==> config.mk <==
export PLATFORM = asap7
export DESIGN_NAME = msk_rnd_source_flat
export DESIGN_NICKNAME = d
export VERILOG_FILES = /design/src/rtl/msk_rnd_source_pkg.sv /design/src/rtl/msk_rnd_source_if.sv /design/src/rtl/msk_rnd_source_lfsr127_adv.sv /design/src/rtl/msk_rnd_source.sv /design/src/flat_wrapper.sv
export SDC_FILE = /design/constraint.sdc
export NUM_CORES = 1
export LEC_CHECK = 0
export ABC_AREA = 1
export BUFFER_PORTS_ARGS = -buffer_cell BUFx4_ASAP7_75t_R
export CAP_MARGIN = 20
export CORE_ASPECT_RATIO = 0.75
export CORE_MARGIN = 2
export CORE_UTILIZATION = 45
export CORNER = BC
export CTS_CLUSTER_SIZE = 40
export DETAILED_ROUTE_END_ITERATION = 16
export HOLD_SLACK_MARGIN = 3.0
export MAX_ROUTING_LAYER = M5
export PLACE_DENSITY_LB_ADDON = 0.25
export SLEW_MARGIN = 0
export SYNTH_ARGS = -nofsm -noshare
export SYNTH_HDL_FRONTEND = slang
export SYNTH_SLANG_ARGS = --single-unit
==> constraint.sdc <==
# times in ps, capacitances in fF
create_clock -name clk -period 755 [get_ports clk]
set_clock_uncertainty 5 [all_clocks]
set_input_delay 113.25 -clock clk [delete_from_list [all_inputs] [get_ports clk]]
set_output_delay 113.25 -clock clk [all_outputs]
set_load 3 [all_outputs]
==> src/rtl/msk_rnd_source_pkg.sv <==
// Shared definitions for the masked-gadget randomness source and the gadgets
// that consume its output.
package msk_rnd_pkg;

    localparam int LFSR_LEN   = 127;
    localparam int SEED_W     = 32;
    localparam int SEED_BEATS = 4;

    // SEED collects the 127-bit state, WARM discards early output, RUN serves words.
    typedef enum logic [1:0] {
        SEED = 2'd0,
        WARM = 2'd1,
        RUN  = 2'd2
    } rnd_state_e;

    // Fresh random bits one refresh gadget of masking order d consumes per use.
    function automatic int n_rnd(input int d);
        case (d)
            2:       return 1;
            3:       return 2;
            4:       return 4;
            5:       return 5;
            default: return 1;
        endcase
    endfunction

endpackage

==> src/rtl/msk_rnd_source_if.sv <==
// Seed input port and random-word output port of msk_rnd_source, bundled.
// The master side is the randomness source itself; the slave side is the
// seeding agent plus the randomness consumer.
interface msk_rnd_source_if #(
    parameter int RND_W = 1
);
    import msk_rnd_pkg::*;

    logic [SEED_W-1:0] seed_in;
    logic              seed_valid;
    logic              seed_ready;
    logic              reseed;
    logic [RND_W-1:0]  rnd;
    logic              rnd_valid;
    logic              rnd_ready;

    modport master (
        input  seed_in,
        input  seed_valid,
        input  reseed,
        input  rnd_ready,
        output seed_ready,
        output rnd,
        output rnd_valid
    );

    modport slave (
        output seed_in,
        output seed_valid,
        output reseed,
        output rnd_ready,
        input  seed_ready,
        input  rnd,
        input  rnd_valid
    );

endinterface

==> src/rtl/msk_rnd_source_lfsr127_adv.sv <==
// Combinational K-step advance of the x^127+x+1 Fibonacci LFSR.
// Each step emits s[0] and shifts in s[1]^s[0] at the top, so bits[i] is the
// i-th sequence bit starting at the current state.
module lfsr127_adv
    import msk_rnd_pkg::*;
#(
    parameter int K = 1
) (
    input  logic [LFSR_LEN-1:0] state,
    output logic [LFSR_LEN-1:0] next_state,
    output logic [K-1:0]        bits
);

    logic [LFSR_LEN-1:0] s;

    // Unroll K single-bit steps of the recurrence a[n+127] = a[n+1] ^ a[n].
    always_comb begin
        s    = state;
        bits = '0;
        for (int k = 0; k < K; k++) begin
            bits[k] = s[0];
            s       = {s[1] ^ s[0], s[LFSR_LEN-1:1]};
        end
        next_state = s;
    end

endmodule

==> src/rtl/msk_rnd_source.sv <==
// Randomness source for the SNI refresh and related MSK gadgets: a 127-bit
// LFSR seeded with four 32-bit beats, warmed up, then serving RND_W fresh
// bits per valid/ready transfer.
module msk_rnd_source
    import msk_rnd_pkg::*;
#(
    parameter int d        = 2,
    parameter int RND_W    = n_rnd(d),
    parameter int WARM_CYC = 128
) (
    input  logic               clk,
    input  logic               rst,
    msk_rnd_source_if.master   bus
);

    localparam int WARM_W = ($clog2(WARM_CYC + 1) < 1) ? 1 : $clog2(WARM_CYC + 1);
    localparam logic [WARM_W-1:0] WARM_LAST = WARM_W'((WARM_CYC > 0) ? WARM_CYC - 1 : 0);
    localparam logic [1:0]        BEAT_LAST = 2'(SEED_BEATS - 1);

    rnd_state_e          state_q, state_d;
    logic [LFSR_LEN-1:0] lfsr_q, lfsr_d;
    logic [RND_W-1:0]    rnd_q, rnd_d;
    logic [1:0]          beatCnt_q, beatCnt_d;
    logic [WARM_W-1:0]   warmCnt_q, warmCnt_d;

    logic [LFSR_LEN-1:0] seeded;
    logic [LFSR_LEN-1:0] advIn;
    logic [LFSR_LEN-1:0] advNext;
    logic [RND_W-1:0]    advBits;

    // State as it will be once the final beat lands; bit 31 of that beat is
    // dropped and an all-zero state is nudged off the LFSR's lock-up point.
    always_comb begin
        seeded = {bus.seed_in[SEED_W-2:0], lfsr_q[3*SEED_W-1:0]};
        if (seeded == '0) begin
            seeded[0] = 1'b1;
        end
    end

    // In SEED the advancer only matters on the final beat with no warm-up,
    // where the first word must come straight from the new seed.
    assign advIn = (state_q == SEED) ? seeded : lfsr_q;

    lfsr127_adv #(
        .K (RND_W)
    ) u_adv (
        .state      (advIn),
        .next_state (advNext),
        .bits       (advBits)
    );

    // Next-state logic for seeding, warm-up and word delivery. The last warm
    // cycle's advance is the one that produces the first output word.
    always_comb begin
        state_d   = state_q;
        lfsr_d    = lfsr_q;
        rnd_d     = rnd_q;
        beatCnt_d = beatCnt_q;
        warmCnt_d = warmCnt_q;
        case (state_q)
            SEED: begin
                if (bus.seed_valid) begin
                    beatCnt_d = beatCnt_q + 2'd1;
                    case (beatCnt_q)
                        2'd0: lfsr_d[1*SEED_W-1:0*SEED_W] = bus.seed_in;
                        2'd1: lfsr_d[2*SEED_W-1:1*SEED_W] = bus.seed_in;
                        2'd2: lfsr_d[3*SEED_W-1:2*SEED_W] = bus.seed_in;
                        default: begin
                            lfsr_d = seeded;
                        end
                    endcase
                    if (beatCnt_q == BEAT_LAST) begin
                        beatCnt_d = '0;
                        warmCnt_d = '0;
                        if (WARM_CYC == 0) begin
                            lfsr_d  = advNext;
                            rnd_d   = advBits;
                            state_d = RUN;
                        end else begin
                            state_d = WARM;
                        end
                    end
                end
            end
            WARM: begin
                lfsr_d    = advNext;
                warmCnt_d = warmCnt_q + 1'b1;
                if (warmCnt_q == WARM_LAST) begin
                    rnd_d     = advBits;
                    warmCnt_d = '0;
                    state_d   = RUN;
                end
            end
            RUN: begin
                if (bus.rnd_ready) begin
                    rnd_d  = advBits;
                    lfsr_d = advNext;
                end
                if (bus.reseed) begin
                    lfsr_d    = '0;
                    beatCnt_d = '0;
                    state_d   = SEED;
                end
            end
            default: begin
                lfsr_d    = '0;
                beatCnt_d = '0;
                warmCnt_d = '0;
                state_d   = SEED;
            end
        endcase
    end

    // State, LFSR, counters and output word registers.
    always_ff @(posedge clk or posedge rst) begin
        if (rst) begin
            state_q   <= SEED;
            lfsr_q    <= '0;
            rnd_q     <= '0;
            beatCnt_q <= '0;
            warmCnt_q <= '0;
        end else begin
            state_q   <= state_d;
            lfsr_q    <= lfsr_d;
            rnd_q     <= rnd_d;
            beatCnt_q <= beatCnt_d;
            warmCnt_q <= warmCnt_d;
        end
    end

    assign bus.seed_ready = (state_q == SEED);
    assign bus.rnd_valid  = (state_q == RUN);
    assign bus.rnd        = rnd_q;

endmodule

==> src/flat_wrapper.sv <==
// flat-port wrapper written by rule: the top's interface ports become plain ports
module msk_rnd_source_flat import msk_rnd_pkg::*;
#(
    parameter int d        = 2,
    parameter int RND_W    = n_rnd(d),
    parameter int WARM_CYC = 128
)
  (clk, rst, bus_seed_in, bus_seed_valid, bus_reseed, bus_rnd_ready, bus_seed_ready, bus_rnd, bus_rnd_valid);
  msk_rnd_source_if #(.RND_W(RND_W)) bus_i ();
  input  logic clk;
  input  logic rst;
  input wire logic [$bits(bus_i.seed_in)-1:0] bus_seed_in;
  input wire logic [$bits(bus_i.seed_valid)-1:0] bus_seed_valid;
  input wire logic [$bits(bus_i.reseed)-1:0] bus_reseed;
  input wire logic [$bits(bus_i.rnd_ready)-1:0] bus_rnd_ready;
  output wire logic [$bits(bus_i.seed_ready)-1:0] bus_seed_ready;
  output wire logic [$bits(bus_i.rnd)-1:0] bus_rnd;
  output wire logic [$bits(bus_i.rnd_valid)-1:0] bus_rnd_valid;
  assign bus_i.seed_in = bus_seed_in;
  assign bus_i.seed_valid = bus_seed_valid;
  assign bus_i.reseed = bus_reseed;
  assign bus_i.rnd_ready = bus_rnd_ready;
  assign bus_seed_ready = bus_i.seed_ready;
  assign bus_rnd = bus_i.rnd;
  assign bus_rnd_valid = bus_i.rnd_valid;
  msk_rnd_source #(.d(d), .RND_W(RND_W), .WARM_CYC(WARM_CYC)) u_core (.clk(clk), .rst(rst), .bus(bus_i));
endmodule
### Word level (Yosys, flattened, before mapping)

Cells that the tools add are included.

| word-level totals | value |
|---|---|
| flip-flop bits (word level) | 140 |
| output and inout bits | 3 |
| word-level logic and storage cells | 71 |

| cells by class | value |
|---|---|
| $add $sub $neg | 2 |
| equal/unequal tests | 17 |
| muxes and demuxes | 25 |
| bitwise logic cells | 3 |
| reductions and logical operators | 15 |

Operator list:

| cell | count |
|---|---|
| two-way mux 127 bit | 4 |
| one-hot mux 127 bit (3 select lines) | 1 |
| logical NOT 127 bit | 1 |
| two-way mux 32 bit | 2 |
| one-hot mux 32 bit (2 select lines) | 1 |
| two-way mux 31 bit | 1 |
| two-way mux 8 bit | 3 |
| one-hot mux 8 bit (3 select lines) | 1 |
| AND reduction 3 bit | 7 |
| two-way mux 2 bit | 6 |
| one-hot mux 2 bit (3 select lines) | 2 |
| != test 2 x 1 -> 1 bit, second input constant | 5 |
| != test 2 bit, second input constant | 5 |
| adder 8 x 1 -> 8 bit, second input constant | 1 |
| equality test 8 x 7 -> 1 bit, second input constant | 1 |
| AND reduction 4 bit | 2 |
| equality test 2 bit, second input constant | 3 |
| equality test 2 x 1 -> 1 bit, second input constant | 2 |
| logical NOT 2 bit | 2 |
| two-way mux 1 bit | 3 |
| != test 3 bit, second input constant | 1 |
| OR reduction 3 bit | 1 |
| adder 2 x 1 -> 2 bit, second input constant | 1 |
| NOT 1 bit | 2 |
| other kinds (4) | 4 |

### Longest topological paths before layout

Gate-level depths: netlist (run 1).

| depth | value |
|---|---|
| depth after elaboration | 7 |
| mapped depth | 10 |
| depth with buffers taken out | 10 |

### Hierarchy

A second synthesis (run 1) with hierarchy kept.

| unflattened totals | value |
|---|---|
| cell total of the unflattened synthesis | 1101 |
| area, all modules | 134.530 µm² |

By module, submodules not included:

| module | times used | cells an instance | area each (µm²) | seq. area each (µm²) |
|---|---|---|---|---|
| msk_rnd_source | 1 | 973 | 125.096 | 53.071 |
| lfsr127_adv | 1 | 128 | 9.433 | 0.000 |

### Worst setup path after synthesis (run 1)

OpenSTA, ideal clock, no wires.

| timing path | value |
|---|---|
| path type | input port to flip-flop |
| start | input bus_reseed |
| end | register u_core.lfsr_q[107] |
| setup time | 14.7 ps |
| arrival time | 239.2 ps |
| required time | 735.3 ps |
| setup slack | 496.0 ps |
| stages | 8 |
| cells stage by stage | INVx1 -> AND3x1 -> NOR2x2 -> INVx2 -> BUFx3 -> BUFx2 -> AO21x1 -> AO21x1 |

| between the ends | value |
|---|---|
| word-level cells in the longest chain between the ends | 2 |

Ends and longest elaborated chain:

| item | line | source |
|---|---|---|
| start: declaration | flat_wrapper.sv:14 | `input wire logic [$bits(bus_i.reseed)-1:0] bus_reseed;` |
| != test 3 bit (no line) or two-way mux 127 bit (tied branches) | n/a |  |
| AND reduction 3 bit (no line) or one-hot mux 127 bit (3 select lines) (tied branches) | n/a |  |
| end signal: assignment | msk_rnd_source.sv:124 | `lfsr_q <= lfsr_d;` |
| end: declaration | msk_rnd_source.sv:21 | `logic [LFSR_LEN-1:0] lfsr_q, lfsr_d;` |

Parallel ways exist; a longest one is shown, timed or not.
A chain may end at the register's enable or synchronous reset.

### Final worst setup path (run 1)

| timing path | value |
|---|---|
| start | register u_core.state_q[0] |
| end | register u_core.beatCnt_q[0] |

| between the ends | value |
|---|---|
| word-level cells in the longest chain between the ends | 3 |

Ends and longest elaborated chain:

| item | line | source |
|---|---|---|
| start: declaration | msk_rnd_source.sv:20 | `rnd_state_e state_q, state_d;` |
| start signal: assignment | msk_rnd_source.sv:123 | `state_q <= state_d;` |
| equality test 2 bit (tied with other cells) | msk_rnd_source.sv:60 | `case (state_q)` |
| != test 2 bit (no line) or NOT 1 bit (tied branches) | n/a |  |
| AND reduction 3 bit (no line) | n/a |  |
| end signal: assignment | msk_rnd_source.sv:126 | `beatCnt_q <= beatCnt_d;` |
| end: declaration | msk_rnd_source.sv:23 | `logic [1:0] beatCnt_q, beatCnt_d;` |

Parallel ways exist; a longest one is shown, timed or not.

==> results by group, run 1 <==
Outcome
  – Run status: completed

Routing
  – Final ANT Viol Nets: 0
  – Post-Route WL: 2.32 mm
  – Post-DR vias/cell: 6.96
  – Routed WL per cell: 1.96 µm
  – M2 WL: 970 µm
  – M3 Wirelength: 1.11 mm
  – DRC: 0
  – M4 wire length: 194 µm
  – 1st-iter DRT viols: 204
  – Pre-antenna DRT Iters: 4
  – DR vias: 8207

Setup path
  – Crit-path max FO: 90
  – Worst Path Arrival: around 500 ps
  – Worst-path cell chain: NOR2x1 -> NOR2x2 -> BUFx6f -> INVx2 -> AO21x1 -> INVx1 -> AND3x1 -> AO21x1
  – Crit path top cell by count: AO21x1
  – Worst path required time: about 800 ps
  – Max stage delay cell, worst path: DFFASRHQNx1
  – Worst r2r src: u_core.state_q[0]
  – Crit. End Element: register
  – Worst flop-to-flop path endpoint: u_core.beatCnt_q[0]
  – Reg2reg path depth: 8
  – Critical path origin: u_core.state_q[0]
  – Crit Path Category: register to register
  – Max incr delay on CP: 120 ps
  – Worst reg2reg setup slack: 294 ps
  – Crit path launch type: register

Pwr
  – Pwr Density: around 3600 nW/µm²
  – Net Switching: 127 µW
  – Clock share of power: 0.638
  – Comb power frac: 0.049
  – VDD IR max: 0.00154 V
  – Sw frac: 0.259
  – Seq pwr share: 0.313
  – Pleak: 0.0779 µW
  – Internal: 364 µW

Floorplanning
  – Chip width: between 20 and 25 µm
  – Die area: 423 µm²
  – Core Box Area: between 200 and 300 µm²
  – # rows: 52
  – Initial core utilization: 0.461
  – IO Pins: 40
  – Die height: 18.3 µm

Synthesis
  – Unique masters post-synth: 26
  – Async SR Flop Fraction: 1.00
  – #FFs+latches synth: 140
  – Syn Area/Cell: 0.135 µm²
  – Syn Inst Count: 914
  – Post-Syn Area: 123 µm²
  – Yosys top cell area share: 0.431
  – Ys Warns: 1
  – Yosys top cell by area: DFFASRHQNx1
  – Top post-synthesis cells by area: DFFASRHQNx1 (43%), AO21x1 (10%), NAND2x1 (9.3%), NOR2x1 (8.9%), OA21x2 (5.8%)
  – Main synth FF type: DFFASRHQNx1
  – Sequential-to-total area share from yosys stat: 0.431
  – Synth cell count leaders: AO21x1 (140), DFFASRHQNx1 (140), NAND2x1 (131), NOR2x1 (125), INVx1 (89)

Finish
  – Layout Nets: ~1100
  – Final cell count without fillers: 1179
  – FILL cells: 1407
  – Finished Core Util: 0.513
  – Share of cells above drive strength 1: 0.162
  – Area delta synth->final: 11.4%
  – Diode count: 0

STA
  – Slew margin rel.: 0.0225
  – Final hold slack: 35.4 ps
  – Slew Limit Fails: 0
  – Tcrit/Tclk final: 0.611
  – Final Critical Period: 461 ps
  – Fmax: 2.17 GHz
  – Least-Margin Pin Slew: around 310 ps
  – RSZ-0062 raised after global routing: false
  – Final setup TNS: 0 ps
  – Hold Vio Cnt, Final: 0
  – Final setup violation count: 0

Placed design
  – IO buf count: 39
  – Dpl cells: 1147
  – RD Place Congestion: between 0.6 and 0.7
  – HPWL Detailed: 1.62 mm

Global route
  – Remaining Overflow, GRT: 0
  – GRT M4 Usage: 0.0206
  – M3 usage: 0.125
  – Grt peak-use layer: M2
  – First-pass GRT wire length: 3.72 mm
  – Grt M2 use: 0.167
  – Vias in the first global route: around 7200
  – GRT Util Overall: 0.0871
  – Largest net degree at the start of global routing: 91

Clocking
  – Clk buf depth: 2
  – Number of gates resized after cts: 0
  – Hold Buf Count CTS: 0
  – CTS Sinks: 140
  – Post-CTS Setup Bufs: 0
  – Worst-path clk slew: about 13 ps
  – CTS tree: built
  – H-Tree Depth: 4
  – Clk root buf: BUFx4
  – Total CTS buffers: 17
  – Worst-Skew Late Latency: 63 ps

Min path
  – Hold Crit Start: u_core.warmCnt_q[7]
  – WHS Path Cells: 1
  – Hold EP: u_core.warmCnt_q[7]
  – Type of the most critical hold path: register to register

Job
  – Max cap viols: 0
==> area by class of cell <==
cell class                      instances  area [µm²]  area share
Multi-Input combinational cell        628        60.3       0.440
Sequential cell                       140        53.1       0.387
Tie cell                              140        6.12      0.0447
Clock buffer                           30        5.57      0.0407
Timing Repair Buffer                   44        4.71      0.0344
Inverter                               91        4.04      0.0295
Tap cell                              104        3.03      0.0221
Clock inverter                          2       0.160     0.00117
==> flip-flops by register name, summed over array words and instances, names as in the netlist <==
name / count
u_core.state_q: 2
u_core.bus.rnd: 1
u_core.beatCnt_q: 2
u_core.warmCnt_q: 8
u_core.lfsr_q: 127
==> logic make-up (layout without fill, tap and decap cells) <==
logic type	after synthesis	after routing	share of synthesized area
and+or+nand+nor	318	318	0.230
AOI/OAI and AO/OA	310	310	0.260
buffers and inverters	145	167	0.0782
DFF	140	140	0.431
other	1	140	0.000356
==> how the worst max path moves through the flow <==
stage,end,slack (ps),cells past startpoint
floorplan,u_core.beatCnt_q[0],375,1
global placement,u_core.beatCnt_q[0],317,8
detailed placement,u_core.beatCnt_q[0],313,8
CTS,u_core.beatCnt_q[0],312,8
global route,u_core.beatCnt_q[0],282,8
finish,u_core.beatCnt_q[0],294,8
==> placed cells by master (no fill, tap or decap), types with 3 or more instances in the layout <==
cell / count
OA21x2: 70
BUFx3: 3
AND3x1: 39
AND2x2: 16
AO21x1: 138
OAI21x1: 53
BUFx4: 40
NOR2x2: 3
AO21x2: 4
INVx1: 88
NOR2x1: 125
BUFx8: 6
TIEHIx1: 140
OAI22x1: 32
AO32x1: 3
BUFx10: 16
AOI21x1: 8
BUFx12: 4
DFFASRHQNx1: 140
NAND2x1: 131
BUFx2: 3
==> worst max-delay path: cells and delay by family, from the launching register on <==
kind / cells / cell delay [ps]
AOI/OAI and AO/OA: 2 / 46
DFF: 1 / 120
and+or+nand+nor: 3 / 96
buffers and inverters: 3 / 119
==> per-stage QoR <==
| stage | cell area [µm²] | worst slack, ps | power [µW] |
|---|---|---|---|
| floorplan | 129 | 375 | 171 |
| global placement | 131 | 317 | 181 |
| detailed placement | 131 | 313 | 181 |
| CTS | 137 | 312 | 493 |
| global route | 137 | 282 | 504 |
| finish | 137 | 294 | 491 |
==> power by group through the flow <==
| stage | registers (µW) | logic [µW] | clock network [µW] |
|---|---|---|---|
| 2_1_floorplan | 158 | 13.2 | 0 |
| 3_3_place_gp | 157 | 23.3 | 0 |
| 3_5_place_dp | 157 | 24.0 | 0 |
| 4_1_cts | 154 | 24.1 | 315 |
| 5_1_grt | 154 | 25.7 | 325 |
| 6_report | 154 | 24.1 | 313 |
==> layer usage <==
metal  share of wire  up-vias
M7                 0        -
M3              0.48      372
M2              0.42     4641
M4             0.084       39
M5             0.020        0
M1                 -     3155
M6                 0        0
Power figures use the tool's default switching activity.
==> inputs of run 2 (changes only) <==
Clock period 755 ps to 390 ps, I/O delays scaled along.
==> run 2 against run 1 <==
Against the previous run:
- the flow now finishes with violations (slew limit)
- critical path depth down 1
- first-iteration DRC count up 42%
- combinational power up 91%
- die area unchanged
- register-to-register slack worse by 280 ps
- sequential share of layout area down 0.12 points
- critical endpoint is now u_core.lfsr_q[62]
==> results by group, run 2 (synthesis results as in run 1) <==
Clocking
  – CTS tree: built
  – Worst-path clk slew: 14 ps (+2 ps)
  – Hold Buf Count CTS: 0 (unchanged)
  – CTS Sinks: 140 (unchanged)
  – H-Tree Depth: 4 (unchanged)
  – Post-CTS Setup Bufs: 0 (unchanged)
  – Total CTS buffers: 17 (unchanged)
  – Clk root buf: BUFx4
  – Clk buf depth: 2 (unchanged)
  – Worst-Skew Late Latency: 64 ps (about the same)
  – Number of gates resized after cts: 0 (unchanged)

Setup path
  – Worst r2r src: u_core.state_q[0]
  – Crit path launch type: register
  – Max stage delay cell, worst path: DFFASRHQNx1
  – Critical path origin: u_core.state_q[0]
  – Crit Path Category: register to register
  – Crit-path max FO: 65 (-28%)
  – Worst flop-to-flop path endpoint: u_core.lfsr_q[62]
  – Reg2reg path depth: 7 (-1)
  – Max incr delay on CP: 64 ps (-55 ps)
  – Crit path max-delay family: simple AND/OR/NAND/NOR gates
  – Worst path required time: 433 ps (-365 ps)
  – Cell depth of the worst setup path: 7 (-1)
  – Critical path capture point: u_core.lfsr_q[62]
  – Worst Path Arrival: 416 ps (-87 ps)
  – Buf/Inv on CP: 2 (-1)
  – Crit. End Element: register
  – Worst-path cell chain: BUFx3 -> NOR2x1 -> NOR2x2 -> BUFx6f -> OA21x2 -> NOR2x1 -> AO21x1
  – Crit path top cell by count: NOR2x1
  – Worst reg2reg setup slack: 16 ps (-278 ps)

Routing
  – DR vias: 8377 (+2.1%)
  – Post-DR vias/cell: 7.03 (+1.0%)
  – Pre-antenna DRT Iters: 4 (unchanged)
  – 1st-iter DRT viols: 289 (+42%)
  – Post-Route WL: 2.43 mm (+4.8%)
  – Final ANT Viol Nets: 0 (unchanged)
  – DRC: 0 (unchanged)
  – Routed WL per cell: 2.04 µm (+3.7%)

Finish
  – Top Registers: u_core.lfsr_q: 127 flops, u_core.warmCnt_q: 8 flops
  – Diode count: 0 (unchanged)
  – Area delta synth->final: 11.7%
  – Share of cells above drive strength 1: 0.171 (+0.00925)
  – Layout Nets: 1111 (+1.1%)
  – Biggest register: u_core.lfsr_q
  – Design area: 137 µm² (+0.31%)
  – Number of flip-flops under the largest register name: 127 (unchanged)
  – Finished Core Util: 0.515 (+0.00159)
  – Final cell count without fillers: 1191 (+1.0%)
  – Commonest non-fill, non-tap cells in the layout: DFFASRHQNx1 (140), TIEHIx1 (140), AO21x1 (138)

Pwr
  – VDD IR max: 0.00293 V (+90%)
  – Pwr Density: 6450 nW/µm² (+80%)
  – Pleak: 0.0792 µW (+1.7%)

Floorplanning
  – Core Box Area: 267 µm² (unchanged)
  – IO Pins: 40 (unchanged)
  – Initial core utilization: 0.461 (unchanged)
  – Die area: 423 µm² (unchanged)
  – # rows: 52 (unchanged)
  – Die height: 18.3 µm (unchanged)
  – Chip width: 23.1 µm (unchanged)

Global route
  – First-pass GRT wire length: 3.83 mm (+3.0%)
  – GRT Util Overall: 0.0905 (+0.00335)
  – Vias in the first global route: 7299 (+1.6%)
  – Remaining Overflow, GRT: 0 (unchanged)
  – Largest net degree at the start of global routing: 66 (-27%)

STA
  – Final Critical Period: 374 ps (-87.1 ps)
  – Tcrit/Tclk final: 0.959 (+0.348)
  – Final setup TNS: 0 ps (unchanged)
  – Slew Limit Fails: 7 (+7)
  – Hold Vio Cnt, Final: 0 (unchanged)
  – Final setup violation count: 0 (unchanged)
  – RSZ-0062 raised after global routing: false
  – Fmax: 2.67 GHz (+23%)
  – Slew margin rel.: -0.00903 (-0.0315)
  – Least-Margin Pin Slew: 323 ps (+10.1 ps)

Placed design
  – RD Place Congestion: 0.628 (+3.6%)
  – Dpl cells: 1159 (+1.0%)
  – IO buf count: 39 (unchanged)
  – HPWL Detailed: 1.74 mm (+7.0%)
  – Placed Area: 132 µm² (+0.89%)

Outcome
  – Run status: finished, violations left
  – Violated checks: slew limit

Min path
  – Type of the most critical hold path: primary input to asynchronous set/reset pin

Job
  – Max cap viols: 0 (unchanged)
run 2: report_power, final:
group          total, µW  internal (µW)  switching [µW]  leakage, µW
Sequential           297            297               0       0.0141
Clock                543            301             242      0.00452
Combinational       46.0           14.0            32.0       0.0606
Total                886            612             274       0.0792
run 2: how the worst min path moves through the flow:
stage,startpoint,to,slack (ps),cells after the start
floorplan,u_core.warmCnt_q[6],u_core.warmCnt_q[6],33,1
global placement,u_core.warmCnt_q[6],u_core.warmCnt_q[6],34,1
detailed placement,u_core.warmCnt_q[6],u_core.warmCnt_q[6],35,1
CTS,rst,u_core.lfsr_q[111],8,2
global route,rst,u_core.lfsr_q[111],4,2
finish,rst,u_core.lfsr_q[111],0.6,2
run 2: layout make-up:
cell class	instances	area (µm²)
timing repair buffer	56	5.88
inverter	91	4.04
fill	1392	129
tie	140	6.12
tap	104	3.03
clock buffer	21	3.98
multi-input combinational	628	60.3
sequential	140	53.1
clock inverter	11	1.01
run 2: per-layer routing:
layer | global-route usage | up-vias | routed length (µm)
M2 | 0.173 | 4714 | 1020
M4 | 0.0226 | 44 | 215
M3 | 0.129 | 440 | 1140
M7 | - | - | 0
M6 | - | 0 | 0
M1 | - | 3179 | -
M5 | 0.0156 | 0 | 43
run 2: metrics by stage:
| step | hold slack, ps | setup WS, ps | power (µW) |
|---|---|---|---|
| final | 0.606 | 16.1 | 886 |
| after floorplan | 33.1 | 65.1 | 331 |
| after CTS | 7.55 | 86.7 | 890 |
| after global routing | 4.50 | 69.1 | 911 |
| after global placement | 34.3 | 95.8 | 350 |
| after detailed placement | 35.0 | 91.1 | 350 |
==> inputs of run 3 (changes only) <==
Settings changed: CTS_CLUSTER_DIAMETER set to 10.
Clock period 390 ps to 370 ps, I/O delays scaled along.
==> run 3 against run 2 <==
Against the previous run:
- register-to-register slack worse by 11 ps
- worst hold slack improved by 7.4 ps
- clock power increased by 13%
- setup slack lost 11 ps
- the run now ends clean
- critical endpoint is now u_core.lfsr_q[65]
- critical path type unchanged
==> results by group, run 3 (synthesis results as in run 1) <==
Clocking
  – Total CTS buffers: 17 (unchanged)
  – Worst-path clk slew: 12 ps (-3 ps)
  – Worst-Skew Late Latency: 64 ps (about the same)
  – Clk buf depth: 2 (unchanged)
  – CTS tree: built
  – Post-CTS Setup Bufs: 0 (unchanged)
  – Number of gates resized after cts: 0 (unchanged)
  – CTS Sinks: 140 (unchanged)
  – Hold Buf Count CTS: 0 (unchanged)
  – Clk root buf: BUFx4
  – H-Tree Depth: 4 (unchanged)

Placed design
  – Dpl cells: 1161 (+0.17%)
  – RD Place Congestion: 0.615 (-2.1%)
  – IO buf count: 39 (unchanged)
  – HPWL Detailed: 1.69 mm (-2.9%)
  – Placed Area: 133 µm² (+0.13%)

Setup path
  – Crit-path max FO: 89 (+37%)
  – Critical path capture point: u_core.lfsr_q[65]
  – Worst r2r src: u_core.state_q[0]
  – Crit path launch type: register
  – Reg2reg path depth: 7 (unchanged)
  – Critical path origin: u_core.state_q[0]
  – Crit Path Category: register to register
  – Crit. End Element: register
  – Worst path required time: 412 ps (-21 ps)
  – Worst Path Arrival: 406 ps (-10 ps)
  – Worst reg2reg setup slack: 6 ps (-11 ps)
  – Worst flop-to-flop path endpoint: u_core.lfsr_q[65]

Finish
  – Biggest register: u_core.lfsr_q
  – Share of cells above drive strength 1: 0.173 (+0.00152)
  – Number of flip-flops under the largest register name: 127 (unchanged)
  – Design area: 138 µm² (+0.45%)
  – Area delta synth->final: 12.2%
  – Diode count: 0 (unchanged)
  – Layout Nets: 1113 (+0.18%)
  – Top Registers: u_core.lfsr_q: 127 flops, u_core.warmCnt_q: 8 flops
  – Commonest non-fill, non-tap cells in the layout: DFFASRHQNx1 (140), TIEHIx1 (140), AO21x1 (138)
  – Final cell count without fillers: 1193 (+0.17%)

Routing
  – Post-Route WL: 2.37 mm (-2.2%)
  – Post-DR vias/cell: 6.98 (-0.73%)
  – 1st-iter DRT viols: 198 (-31%)
  – Final ANT Viol Nets: 0 (unchanged)
  – DRC: 0 (unchanged)
  – Routed WL per cell: 1.99 µm (-2.3%)
  – Pre-antenna DRT Iters: 4 (unchanged)
  – M2 WL: 1.02 mm (-0.88%)
  – Top routing layer used: M5
  – DR vias: 8330 (-0.56%)
  – M4 wire length: 195 µm (-9.3%)
  – M3 Wirelength: 1.11 mm (-3.1%)

Floorplanning
  – Initial core utilization: 0.461 (unchanged)
  – Die height: 18.3 µm (unchanged)
  – Chip width: 23.1 µm (unchanged)
  – Core Box Area: 267 µm² (unchanged)
  – IO Pins: 40 (unchanged)
  – # rows: 52 (unchanged)
  – Die area: 423 µm² (unchanged)

STA
  – Final setup violation count: 0 (unchanged)
  – Slew Limit Fails: 0 (-7)
  – Slew margin rel.: 0.0133 (+0.0223)
  – Least-Margin Pin Slew: 316 ps (-7.14 ps)
  – Hold Vio Cnt, Final: 0 (unchanged)
  – Final Critical Period: 364 ps (-9.49 ps)
  – Tcrit/Tclk final: 0.985 (+0.0262)
  – Fmax: 2.74 GHz (+2.6%)
  – Final setup TNS: 0 ps (unchanged)
  – RSZ-0062 raised after global routing: false

Outcome
  – Run status: completed

Global route
  – GRT Util Overall: 0.0908 (+0.000271)
  – Remaining Overflow, GRT: 0 (unchanged)
  – Largest net degree at the start of global routing: 90 (+36%)
  – Vias in the first global route: 7555 (+3.5%)
  – First-pass GRT wire length: 3.83 mm (about the same)

Pwr
  – Pwr Density: 7060 nW/µm² (+9.4%)
  – Pleak: 0.0798 µW (+0.77%)
  – VDD IR max: 0.00346 V (+18%)

Job
  – Max cap viols: 0 (unchanged)

Min path
  – Type of the most critical hold path: primary input to asynchronous set/reset pin
-- run 3: cell count changes in the layout (fill, tap and decap cells not counted) --
| cell | delta |
|---|---|
| INVx5 | -5 |
| BUFx2 | +3 |
| BUFx8 | +3 |
| INVx4 | -3 |
| BUFx12 | +2 |
| BUFx3 | +2 |
-- run 3: area by class of cell --
class                      count  area [µm²]
clock buffer                  29        5.19
clock inverter                 3       0.233
fill                        1398         129
inverter                      91        4.04
multi-input combinational    628        60.3
sequential                   140        53.1
tap                          104        3.03
tie                          140        6.12
timing repair buffer          58        6.05
-- run 3: through the flow --
stage               hold WS, ps   util  worst slack (ps)  total power [µW]
finish                     8.02  0.517              5.56               974
global route               8.49  0.517              12.6              1000
CTS                        18.4  0.517              72.0               982
detailed placement         34.7  0.497              76.7               370
global placement           34.2  0.497              79.4               370
floorplan                  33.1      -              48.1               348
-- run 3: critical path, cell delays in order (launching register included) --
cell	delay, ps
DFFASRHQNx1	72
BUFx3	37
AND3x1	29
NOR2x2	12
BUFx6f	28
OA21x2	46
NOR2x1	8
AO21x1	13
-- run 3: per-layer routing --
metal | global-route usage | vias up
M7 | - | -
M6 | - | 0
M5 | 0.0156 | 0
M4 | 0.0221 | 43
M3 | 0.130 | 407
M2 | 0.174 | 4697
M1 | - | 3183
-- run 3: power by group --
part / leakage [µW] / total (µW) / internal (µW) / switching, µW
clock network: 0.00496 / 612 / 385 / 227
registers: 0.0141 / 314 / 314 / 0
logic: 0.0608 / 48.8 / 15.1 / 33.6
-- run 3: how the worst min path moves through the flow --
stage | start | end | slack, ps
floorplan | u_core.warmCnt_q[6] | u_core.warmCnt_q[6] | 33
global route | rst | u_core.lfsr_q[98] | 8
detailed placement | u_core.warmCnt_q[6] | u_core.warmCnt_q[6] | 35
global placement | u_core.warmCnt_q[6] | u_core.warmCnt_q[6] | 34
finish | rst | u_core.lfsr_q[98] | 8
CTS | rst | u_core.lfsr_q[98] | 18
